<file path="src/rtl/apb_initiator14_pkg.sv">
// Shared types and constants for the apb_initiator14 APB3 initiator.
package apb_initiator14_pkg;

  // Width of the slave-index field at the top of the request address.
  localparam int unsigned IdxW  = 4;
  localparam int unsigned DataW = 32;

  typedef enum logic [1:0] {
    StIdle   = 2'd0,
    StSetup  = 2'd1,
    StAccess = 2'd2,
    StResp   = 2'd3
  } state_e;

  typedef enum logic [1:0] {
    StsOk      = 2'b00,
    StsSlverr  = 2'b01,
    StsDecerr  = 2'b10,
    StsTimeout = 2'b11
  } status_e;

  // Wait counter must hold the value TIMEOUT; never narrower than 1 bit.
  function automatic int unsigned cnt_width(int unsigned timeout);
    return (timeout == 0) ? 1 : $clog2(timeout + 1);
  endfunction

endpackage

</file>
<file path="src/rtl/apb_rsp_mux14.sv">
// Combinational response mux: picks pready/pslverr/prdata of the latched slave index.
module apb_rsp_mux14
  import apb_initiator14_pkg::*;
#(
  parameter int unsigned NUM_SLV = 4
) (
  input  logic [IdxW-1:0]          idx_i,
  input  logic [DataW*NUM_SLV-1:0] prdata_i,
  input  logic [NUM_SLV-1:0]       pready_i,
  input  logic [NUM_SLV-1:0]       pslverr_i,
  output logic                     ready_o,
  output logic                     slverr_o,
  output logic [DataW-1:0]         rdata_o
);

  // Only the indexed slave contributes; an out-of-range index yields all zeros.
  always_comb begin
    ready_o  = 1'b0;
    slverr_o = 1'b0;
    rdata_o  = '0;
    for (int i = 0; i < NUM_SLV; i++) begin
      if (idx_i == IdxW'(i)) begin
        ready_o  = pready_i[i];
        slverr_o = pslverr_i[i];
        rdata_o  = prdata_i[DataW*i +: DataW];
      end
    end
  end

endmodule

</file>
<file path="src/rtl/apb_initiator14.sv">
// APB3 initiator: converts a request/response port into APB transfers to NUM_SLV slaves,
// with address-based slave decode and an optional pready timeout.
module apb_initiator14
  import apb_initiator14_pkg::*;
#(
  parameter int unsigned NUM_SLV = 4,
  parameter int unsigned PADDR_W = 8,
  parameter int unsigned TIMEOUT = 255
) (
  input  logic                     pclk14,
  input  logic                     n_p_reset14,
  input  logic                     req_valid14,
  output logic                     req_ready14,
  input  logic                     req_write14,
  input  logic [PADDR_W+3:0]       req_addr14,
  input  logic [DataW-1:0]         req_wdata14,
  output logic                     rsp_valid14,
  output logic [DataW-1:0]         rsp_rdata14,
  output logic [1:0]               rsp_status14,
  output logic [NUM_SLV-1:0]       psel14,
  output logic                     penable14,
  output logic                     pwrite14,
  output logic [PADDR_W-1:0]       paddr14,
  output logic [DataW-1:0]         pwdata14,
  input  logic [DataW*NUM_SLV-1:0] prdata14,
  input  logic [NUM_SLV-1:0]       pready14,
  input  logic [NUM_SLV-1:0]       pslverr14
);

  localparam int unsigned AddrW = PADDR_W + IdxW;
  localparam int unsigned CntW  = cnt_width(TIMEOUT);
  localparam logic [IdxW:0] NumSlvC = (IdxW + 1)'(NUM_SLV);
  localparam logic [CntW-1:0] TimeoutC = CntW'(TIMEOUT);

  state_e            state_q, state_d;
  status_e           status_q, status_d;
  logic [DataW-1:0]  rdata_q, rdata_d;
  logic [CntW-1:0]   cnt_q, cnt_d;
  logic              write_q;
  logic [PADDR_W-1:0] addr_q;
  logic [DataW-1:0]  wdata_q;
  logic [IdxW-1:0]   idx_q;
  logic              req_load;

  logic              sel_ready;
  logic              sel_slverr;
  logic [DataW-1:0]  sel_rdata;

  apb_rsp_mux14 #(
    .NUM_SLV (NUM_SLV)
  ) u_rsp_mux (
    .idx_i     (idx_q),
    .prdata_i  (prdata14),
    .pready_i  (pready14),
    .pslverr_i (pslverr14),
    .ready_o   (sel_ready),
    .slverr_o  (sel_slverr),
    .rdata_o   (sel_rdata)
  );

  // Next-state, response status/data capture and wait-counter update.
  always_comb begin
    state_d  = state_q;
    status_d = status_q;
    rdata_d  = rdata_q;
    cnt_d    = cnt_q;
    req_load = 1'b0;
    unique case (state_q)
      StIdle: begin
        if (req_valid14) begin
          req_load = 1'b1;
          rdata_d  = '0;
          cnt_d    = '0;
          if ({1'b0, req_addr14[AddrW-1:PADDR_W]} >= NumSlvC) begin
            status_d = StsDecerr;
            state_d  = StResp;
          end else begin
            status_d = StsOk;
            state_d  = StSetup;
          end
        end
      end
      StSetup: begin
        state_d = StAccess;
      end
      StAccess: begin
        if (sel_ready) begin
          status_d = sel_slverr ? StsSlverr : StsOk;
          rdata_d  = (!write_q && !sel_slverr) ? sel_rdata : '0;
          state_d  = StResp;
        end else begin
          // Saturating so a disabled timeout never wraps back to a match.
          if (cnt_q != '1) begin
            cnt_d = cnt_q + CntW'(1);
          end
          if ((TIMEOUT != 0) && (cnt_d == TimeoutC)) begin
            status_d = StsTimeout;
            rdata_d  = '0;
            state_d  = StResp;
          end
        end
      end
      StResp: begin
        cnt_d   = '0;
        state_d = StIdle;
      end
      default: begin
        state_d = StIdle;
      end
    endcase
  end

  // FSM state, status, read data and wait counter.
  always_ff @(posedge pclk14 or negedge n_p_reset14) begin
    if (!n_p_reset14) begin
      state_q  <= StIdle;
      status_q <= StsOk;
      rdata_q  <= '0;
      cnt_q    <= '0;
    end else begin
      state_q  <= state_d;
      status_q <= status_d;
      rdata_q  <= rdata_d;
      cnt_q    <= cnt_d;
    end
  end

  // Request registers; they keep driving paddr/pwrite/pwdata while idle.
  always_ff @(posedge pclk14 or negedge n_p_reset14) begin
    if (!n_p_reset14) begin
      write_q <= 1'b0;
      addr_q  <= '0;
      wdata_q <= '0;
      idx_q   <= '0;
    end else if (req_load) begin
      write_q <= req_write14;
      addr_q  <= req_addr14[PADDR_W-1:0];
      wdata_q <= req_wdata14;
      idx_q   <= req_addr14[AddrW-1:PADDR_W];
    end
  end

  // One-hot select for SETUP and ACCESS only.
  always_comb begin
    psel14 = '0;
    for (int i = 0; i < NUM_SLV; i++) begin
      psel14[i] = ((state_q == StSetup) || (state_q == StAccess)) && (idx_q == IdxW'(i));
    end
  end

  assign req_ready14  = (state_q == StIdle);
  assign rsp_valid14  = (state_q == StResp);
  assign rsp_status14 = rsp_valid14 ? status_q : StsOk;
  assign rsp_rdata14  = rsp_valid14 ? rdata_q : '0;
  assign penable14    = (state_q == StAccess);
  assign pwrite14     = write_q;
  assign paddr14      = addr_q;
  assign pwdata14     = wdata_q;

endmodule
</file>
<file path="config.mk">
export PLATFORM = asap7
export DESIGN_NAME = apb_initiator14
export DESIGN_NICKNAME = d
export VERILOG_FILES = /design/src/rtl/apb_initiator14_pkg.sv /design/src/rtl/apb_rsp_mux14.sv /design/src/rtl/apb_initiator14.sv
export SDC_FILE = /design/constraint.sdc
export NUM_CORES = 1
export LEC_CHECK = 0
export ABC_AREA = 0
export BUFFER_PORTS_ARGS = -buffer_cell BUFx2_ASAP7_75t_R
export CORE_ASPECT_RATIO = 1.5
export CORE_MARGIN = 1.2
export CORE_UTILIZATION = 49
export CORNER = BC
export CTS_CLUSTER_DIAMETER = 30
export DETAILED_ROUTE_END_ITERATION = 10
export GPL_TIMING_DRIVEN = 1
export PLACE_DENSITY = 0.83
export SLEW_MARGIN = 10
export SYNTH_ARGS = -nofsm -noshare
export SYNTH_HDL_FRONTEND = slang
export SYNTH_SLANG_ARGS = --single-unit
</file>
<file path="constraint.sdc">
# times in ps, capacitances in fF
create_clock -name pclk14 -period 240 [get_ports pclk14]
set_input_delay 0 -clock pclk14 [delete_from_list [all_inputs] [get_ports pclk14]]
set_output_delay 0 -clock pclk14 [all_outputs]
set_load 3 [all_outputs]
</file>
==> results.md, run 1 <==
* Final min period at 239 ps
* Worst setup path class: reg2reg
* DR vias at 8,775
* # IOs at 266
* Post-synthesis sequential area ratio at 0.465
* Clock Latency Late Sink at 53 ps
* Reg2reg path depth at 8
* Most common flop cell mapped by yosys: DFFASRHQNx1
* GRT Resource Usage Total at 0.145
* Input/output buffers at 265
* CP Capture Point: rdata_q[20]$_DFFE_PN0P_
* Layout Nets at 1,367
* Worst Path Required at 278 ps
* Seq pwr share at 0.271
* Launch point of the worst path: idx_q[2]$_DFFE_PN0P_
* Hold Crit Class: in2reg
* M3 Use GR at 0.307
* Power Internal at 0.00200 W
* Yosys reg bits at 89
* Reg-to-Reg End: rdata_q[20]$_DFFE_PN0P_
* CP max-delay cell: DFFASRHQNx1
* Overflow after GRT at 0
* Die Width at 12.3 um
* Crit-path max FO at 33
* Core ar. at 144 um^2
* Die area at 214 um^2
* Layout area overhead at 72.0%
* Max-Cap Viols at 0
* Syn_area_per_cell at 0.142 um^2
* DRC viols at 0
* Vias/cell at 6.77
* Crit path top cell by count: BUFx2
* Worst setup margin at 0.940 ps
* Post-route core utilization at 0.866
* Worst Setup Start Kind: flop
* Max H-tree Level at 3
* DRT Pass-1 Iters at 4
* Pre-CTS WS at 18.7 ps
* Switching Power at 0.00151 W
* Starting Density at 0.504
* Worst Tran Pin Value at 152 ps
* Aggregate routed wire length at 3.22 mm
* Vias in the first global route at 7,353
* CP endpoint kind: flop
* Gpl congestion at 0.610
* CTS tree: built
* Gr busiest metal: M3
* Leak at 62.6 nW
* Largest net degree at the start of global routing at 41
* Share of cells above drive strength 1 at 0.604
* Internal reg-to-reg setup slack at 0.9 ps
* Cell area after synthesis at 72.6 um^2
* Routed Antenna Nets at 0
* Placed cell count at 956
* CP cell instances: AND2x2 -> AND3x1 -> BUFx3 -> AO22x1 -> AO221x1 -> BUFx2 -> AO22x2 -> BUFx2
* Wire per inst at 2.49 um
* First-pass GRT wire length at 3.94 mm
* Async set-reset flop share out of synthesis at 1.00
* Cell Pwr Density at 28,100 nW/um^2
* Status: finished, final reports clean
* Die height at 17.3 um
* Max incr delay on CP at 56 ps
* Worst Skew at 6.33 ps
* Commonest non-fill, non-tap cell in the layout: BUFx2
* Cells after Synth at 510
* Worst r2r src: idx_q[2]$_DFFE_PN0P_
* Netlist cell types at 27
* Starting DRT DRC Count at 254
* Fin cells at 1,296
* Yosys Warn Count at 1
* Fmax at 4.18 GHz
* Clock root cell: BUFx4
* Final setup viols at 0
* Rel. slew slack at 0.524
* Inserted Clock Buffers at 9
* CTS Sinks at 89
* CTS Buffer Depth at 2
* WP data arrival at 277 ps
* Clock slew at reported path FFs at 24 ps
* Antenna Cells at 0
* HPWL Detailed at 1.70 mm
* Most frequent cells in the layout: 586 x BUFx2, 89 x DFFASRHQNx1, 89 x TIEHIx1
* Logic pwr share at 0.623
* Max IR drop VDD at 0.00922 V
* Final Hold Fails at 0
* Slew Limit Fails at 0
* M2 Use GR at 0.292
* Fin crit share at 0.996
* Clock Power Share at 0.106
* GR M4 Demand/Resource at 0.0579
* Sw frac at 0.429
* Number of core rows at 54
[flip-flops by register name, summed over array words and instances, names as in the netlist]
register and flops:
pwrite14 1, status_q 2, state_q 2, idx_q 4
paddr14 8, pwdata14 32, cnt_q 8, rdata_q 32
[cells in the mapped netlist (4+ instances only)]
| cell type | count | share of area |
|---|---|---|
| OR3x1 | 6 | 0.0072 |
| BUFx6f | 4 | 0.0080 |
| INVx1 | 86 | 0.052 |
| AO22x2 | 29 | 0.058 |
| NOR2x1 | 49 | 0.059 |
| BUFx2 | 30 | 0.030 |
| OAI21x1 | 5 | 0.0080 |
| AO21x1 | 57 | 0.069 |
| AND2x2 | 45 | 0.054 |
| OA21x2 | 8 | 0.011 |
| AO221x1 | 33 | 0.066 |
| AO22x1 | 36 | 0.065 |
| OR4x1 | 5 | 0.0070 |
| AND3x1 | 8 | 0.0096 |
| DFFASRHQNx1 | 89 | 0.46 |
| AOI21x1 | 4 | 0.0064 |
[logic make-up after synthesis]
logic type	share of synthesized area
xor gates and xnor gates	0.00221
DFF	0.465
buffers and inverters	0.0932
AOI/OAI and AO/OA	0.294
other	0.000603
and+or+nand+nor	0.145
[power by group through the flow]
| stage | clock [W] | sequential (W) | combinational [W] |
|---|---|---|---|
| finish | 0.000371 | 0.000950 | 0.00219 |
| global route | 0.000383 | 0.000954 | 0.00224 |
| global placement | 0 | 0.000934 | 0.00159 |
| detailed placement | 0 | 0.000938 | 0.00161 |
| floorplan | 0 | 0.000915 | 0.00126 |
| CTS | 0.000356 | 0.000924 | 0.00192 |
[worst min path at each step]
stage               cells after the start            start                        to
CTS                                     3     prdata14[62]   rdata_q[30]$_DFFE_PN0P_
global route                            5     prdata14[54]   rdata_q[22]$_DFFE_PN0P_
floorplan                               0      n_p_reset14      cnt_q[0]$_DFFE_PN0P_
finish                                  5     prdata14[85]   rdata_q[21]$_DFFE_PN0P_
global placement                        2    req_addr14[5]    paddr14[5]$_DFFE_PN0P_
detailed placement                      2  req_wdata14[20]  pwdata14[20]$_DFFE_PN0P_
[cell type report]
class / count / area [um^2]
inverter: 87 / 3.83
clock inverter: 7 / 1.90
multi-input combinational: 297 / 32.1
fill: 450 / 19.3
sequential: 89 / 33.7
tie: 89 / 3.89
timing repair buffer: 610 / 45.3
clock buffer: 9 / 0.919
tap: 108 / 3.15
[per-layer routing]
metal / wire (um) / vias up
M2: 795 / 4431
M4: 559 / 203
M1: - / 3009
M3: 1650 / 1128
M6: 0 / 2
M5: 210 / 2
M7: 3 / -
[critical path, delay by kind of cell (launching register included)]
kind	cells	cell delay [ps]
buffers and inverters	3	55
and+or+nand+nor	2	43
AOI/OAI and AO/OA	3	60
DFF	1	56
[through the flow]
stage	power, W	instance area, um^2	TNS (ps)	hold WS [ps]
after detailed placement	0.00255	98.3	0	14.9
after CTS	0.00320	116	0	-23.4
after global routing	0.00358	125	-8.80	0.639
final	0.00351	125	0	1.73
after floorplan	0.00218	76.4	0	-16.9
after global placement	0.00252	98.3	0	14.7
[repair_timing]
item                                   in CTS  in global routing
setup endpoints to repair                   0                 34
hold buffers                              198                123
gates resized for setup                     0                  3
endpoints found under the hold margin     124                 66
setup buffers                               0                  3
No activity file was read; power rests on OpenSTA's default activity.
==> inputs of run 2 (changes only) <==
--- a/config.mk
+++ b/config.mk
@@ -9,7 +9,7 @@
 export BUFFER_PORTS_ARGS = -buffer_cell BUFx2_ASAP7_75t_R
 export CORE_ASPECT_RATIO = 1.5
 export CORE_MARGIN = 1.2
-export CORE_UTILIZATION = 49
+export CORE_UTILIZATION = 50
 export CORNER = BC
 export CTS_CLUSTER_DIAMETER = 30
 export DETAILED_ROUTE_END_ITERATION = 10
@@ -18,4 +18,6 @@
 export SLEW_MARGIN = 10
 export SYNTH_ARGS = -nofsm -noshare
 export SYNTH_HDL_FRONTEND = slang
+export SYNTH_HIERARCHICAL = 1
+export SYNTH_MINIMUM_KEEP_SIZE = 0
 export SYNTH_SLANG_ARGS = --single-unit
==> run 2 against run 1 <==
Compared with the run above: register-to-register slack improved by 4 ps; core utilization decreased by 6.3 points; largest power group unchanged; clock power decreased by 18%; clock-buffer cell count increased by 3; synthesized cell count increased by 14%; via count decreased by 8.2%; worst setup slack improved by 3.8 ps; sequential share of layout area increased by 0.49 points; critical path type unchanged.
==> results.md, run 2 <==
* Most common flop cell mapped by yosys: DFFASRHQNx1
* Aggregate routed wire length at 2.52 mm (-22%)
* Slew Limit Fails at 0 (unchanged)
* CTS Buffer Depth at 2 (unchanged)
* Gr busiest metal: M3
* Seq pwr share at 0.267 (-0.004)
* DRC viols at 0 (unchanged)
* Clock Power Share at 0.094 (-0.012)
* M2 Use GR at 0.260 (-0.0319)
* Vias in the first global route at 7,634 (+3.8%)
* Input/output buffers at 265 (unchanged)
* Worst Hold Depth at 5 (unchanged)
* Fmax at 4.25 GHz (+1.6%)
* Max-Cap Viols at 0 (unchanged)
* Clock Latency Late Sink at 48 ps (-5 ps)
* Switching Power at 0.00136 W (-9.8%)
* Layout Nets at 1,359 (-0.59%)
* GR M4 Demand/Resource at 0.0720 (+0.0141)
* Post-route core utilization at 0.803 (-0.0632)
* Die Width at 12.6 um (+2.0%)
* Sw frac at 0.416 (-0.0137)
* Antenna Cells at 0 (unchanged)
* Crit-path max FO at 23 (-30%)
* Worst Path Required at 275 ps (-2 ps)
* Final setup viols at 0 (unchanged)
* Cell Pwr Density at 26,600 nW/um^2 (-5.2%)
* Max H-tree Level at 3 (unchanged)
* Max IR drop VDD at 0.00960 V (+4.2%)
* Starting Density at 0.510 (+0.00629)
* WP data arrival at 271 ps (-6 ps)
* Worst setup path class: reg2reg
* Post-synth top area share at 0.433 (-0.0316)
* Most frequent cell after synthesis: AND2x2
* Async set-reset flop share out of synthesis at 1.00 (unchanged)
* Worst Skew at 3.38 ps (-2.95 ps)
* Area contributors post-synth: DFFASRHQNx1 43%, AND2x2 13%, AO21x1 9.1%
* Tot Pwr at 0.00327 W (-6.8%)
* CP endpoint kind: flop
* Max incr delay on CP at 50 ps (-6 ps)
* Cell area after synthesis at 77.9 um^2 (+7.3%)
* Hold Crit Class: in2reg
* Yosys reg bits at 89 (unchanged)
* Status: finished, final reports clean
* Clock slew at reported path FFs at 19 ps (-5 ps)
* CTS Sinks at 89 (unchanged)
* Leak at 64.6 nW (+3.2%)
* Vias/cell at 6.23 (-7.9%)
* Worst Tran Pin Value at 99.7 ps (-52.5 ps)
* Synth top cells by count: 115 x AND2x2, 90 x INVx1, 89 x DFFASRHQNx1
* Rel. slew slack at 0.688 (+0.164)
* Core ar. at 153 um^2 (+6.0%)
* Syn_area_per_cell at 0.134 um^2 (-5.8%)
* Layout area overhead at 57.4%
* First-pass GRT wire length at 3.84 mm (-2.6%)
* Post-synthesis sequential area ratio at 0.433 (-0.0316)
* Largest net degree at the start of global routing at 46 (+12%)
* Setup TNS at 0 ps (unchanged)
* Power Internal at 0.00191 W (-4.6%)
* HPWL Detailed at 1.64 mm (-3.6%)
* Inserted Clock Buffers at 9 (unchanged)
* Worst Setup Start Kind: flop
* WHS at 0.524 ps (-1.21 ps)
* Top delay family on crit path: compound AO/OA/AOI/OAI gates
* Gpl congestion at 0.582 (-4.5%)
* Die height at 17.7 um (+2.2%)
* Reg2reg path depth at 9 (+1)
* Share of cells above drive strength 1 at 0.613 (+0.00918)
* Number of core rows at 56 (+3.7%)
* Fin cells at 1,292 (-0.31%)
* DR vias at 8,054 (-8.2%)
* Yosys Warn Count at 33 (+32)
* CTS tree: built
* Synth area leader: DFFASRHQNx1
* Overflow after GRT at 0 (unchanged)
* Logic pwr share at 0.640 (+0.017)
* Final Hold Fails at 0 (unchanged)
* Crit. path cell count at 9 (+1)
* Netlist cell types at 34 (+26%)
* Starting DRT DRC Count at 181 (-29%)
* Commonest non-fill, non-tap cell in the layout: BUFx2
* Fin crit share at 0.980 (-0.0158)
* DRT Pass-1 Iters at 4 (unchanged)
* Wire per inst at 1.95 um (-22%)
* GRT Resource Usage Total at 0.130 (-0.0155)
* # IOs at 266 (unchanged)
* CP max-delay cell: DFFASRHQNx1
* CP cell instances: INVx2 -> AND2x4 -> AO21x1 -> AO221x1 -> INVx1 -> AND3x4 -> AO21x2 -> BUFx6f -> AO22x2
* Buf+Inv Stages, Crit Path at 3 (unchanged)
* Clock root cell: BUFx4
* Die area at 223 um^2 (+4.3%)
* Placed cell count at 1,021 (+6.8%)
* Final min period at 235 ps (-3.79 ps)
* Routed Antenna Nets at 0 (unchanged)
* Cells after Synth at 581 (+14%)
* M3 Use GR at 0.268 (-0.0391)
* Most frequent cells in the layout: 521 x BUFx2, 114 x AND2x2, 89 x DFFASRHQNx1, 89 x TIEHIx1, 87 x INVx1
* RSZ-0062 raised after global routing: true
## run 2: cell count changes after synthesis, moves of 4 or more
cell and change:
AND2x2 +70, AND3x1 +33, AO21x1 +24, AO22x1 -34
BUFx2 -7, BUFx3 +11, BUFx6f +4, INVx1 +4
NOR2x1 -43
## run 2: per-stage QoR
| step | cell area, um^2 | setup slack [ps] |
|---|---|---|
| 2_1_floorplan | 81.9 | -1.53 |
| 3_3_place_gp | 102 | 7.84 |
| 3_5_place_dp | 102 | 4.53 |
| 4_1_cts | 119 | 2.00 |
| 5_1_grt | 123 | -0.925 |
| 6_report | 123 | 4.73 |
## run 2: layout make-up
class                   count  area, um^2
tie cells                  89        3.89
clock buffers              12        1.14
repair buffers            539        39.9
well taps                 112        3.27
flip-flops and latches     89        33.7
fillers                   624        30.1
clock inverters             4       0.350
inverters                  93        4.17
multi-input cells         354        36.2
## run 2: cells by family (layout without fill, tap and decap cells)
family | Yosys count | count (layout) | share of synthesized area
AO/OA/AOI/OAI | 174 | 174 | 0.254
other | 1 | 89 | 0.000562
flip-flops | 89 | 89 | 0.433
AND/OR/NAND/NOR | 180 | 180 | 0.208
buffers and inverters | 137 | 648 | 0.104
## run 2: per-layer routing
metal  wire length [um]  part of all wire
M2                  763              0.30
M3                 1240              0.49
M4                  417              0.17
M5                  102             0.040
M6                    0                 0
M7                    0                 0
## run 2: path summary, 6_finish.rpt
path                                          from                  endpoint  slack, ps
min                                   prdata14[88]   rdata_q[24]$_DFFE_PN0P_        0.5
min in group asynchronous              n_p_reset14  pwdata14[17]$_DFFE_PN0P_          1
min reg2reg                rdata_q[12]$_DFFE_PN0P_   rdata_q[12]$_DFFE_PN0P_         47
max reg2reg                   idx_q[1]$_DFFE_PN0P_   rdata_q[13]$_DFFE_PN0P_          5
max                           idx_q[1]$_DFFE_PN0P_   rdata_q[13]$_DFFE_PN0P_          5
max in group asynchronous              n_p_reset14      cnt_q[4]$_DFFE_PN0P_        197
## run 2: power groups by stage
stage / logic, W / clock network [W] / registers (W)
after floorplan: 0.00151 / 0 / 0.000854
after global placement: 0.00179 / 0 / 0.000877
after detailed placement: 0.00180 / 0 / 0.000880
after CTS: 0.00200 / 0.000309 / 0.000866
after global routing: 0.00217 / 0.000324 / 0.000881
final: 0.00209 / 0.000306 / 0.000871
## run 2: timing repair
action | 4_1_cts | 5_1_grt
endpoints found under the setup margin | 0 | 30
hold endpoints to repair | 109 | 28
setup buffers | 0 | 2
gates resized for setup | 0 | 3
hold buffers | 210 | 43
## run 2: worst register-to-register path, stage by stage, from the launching register on
cell,delay (ps)
DFFASRHQNx1,50
INVx2,16
AND2x4,18
AO21x1,16
AO221x1,27
INVx1,13
AND3x4,21
AO21x2,19
BUFx6f,18
AO22x2,26
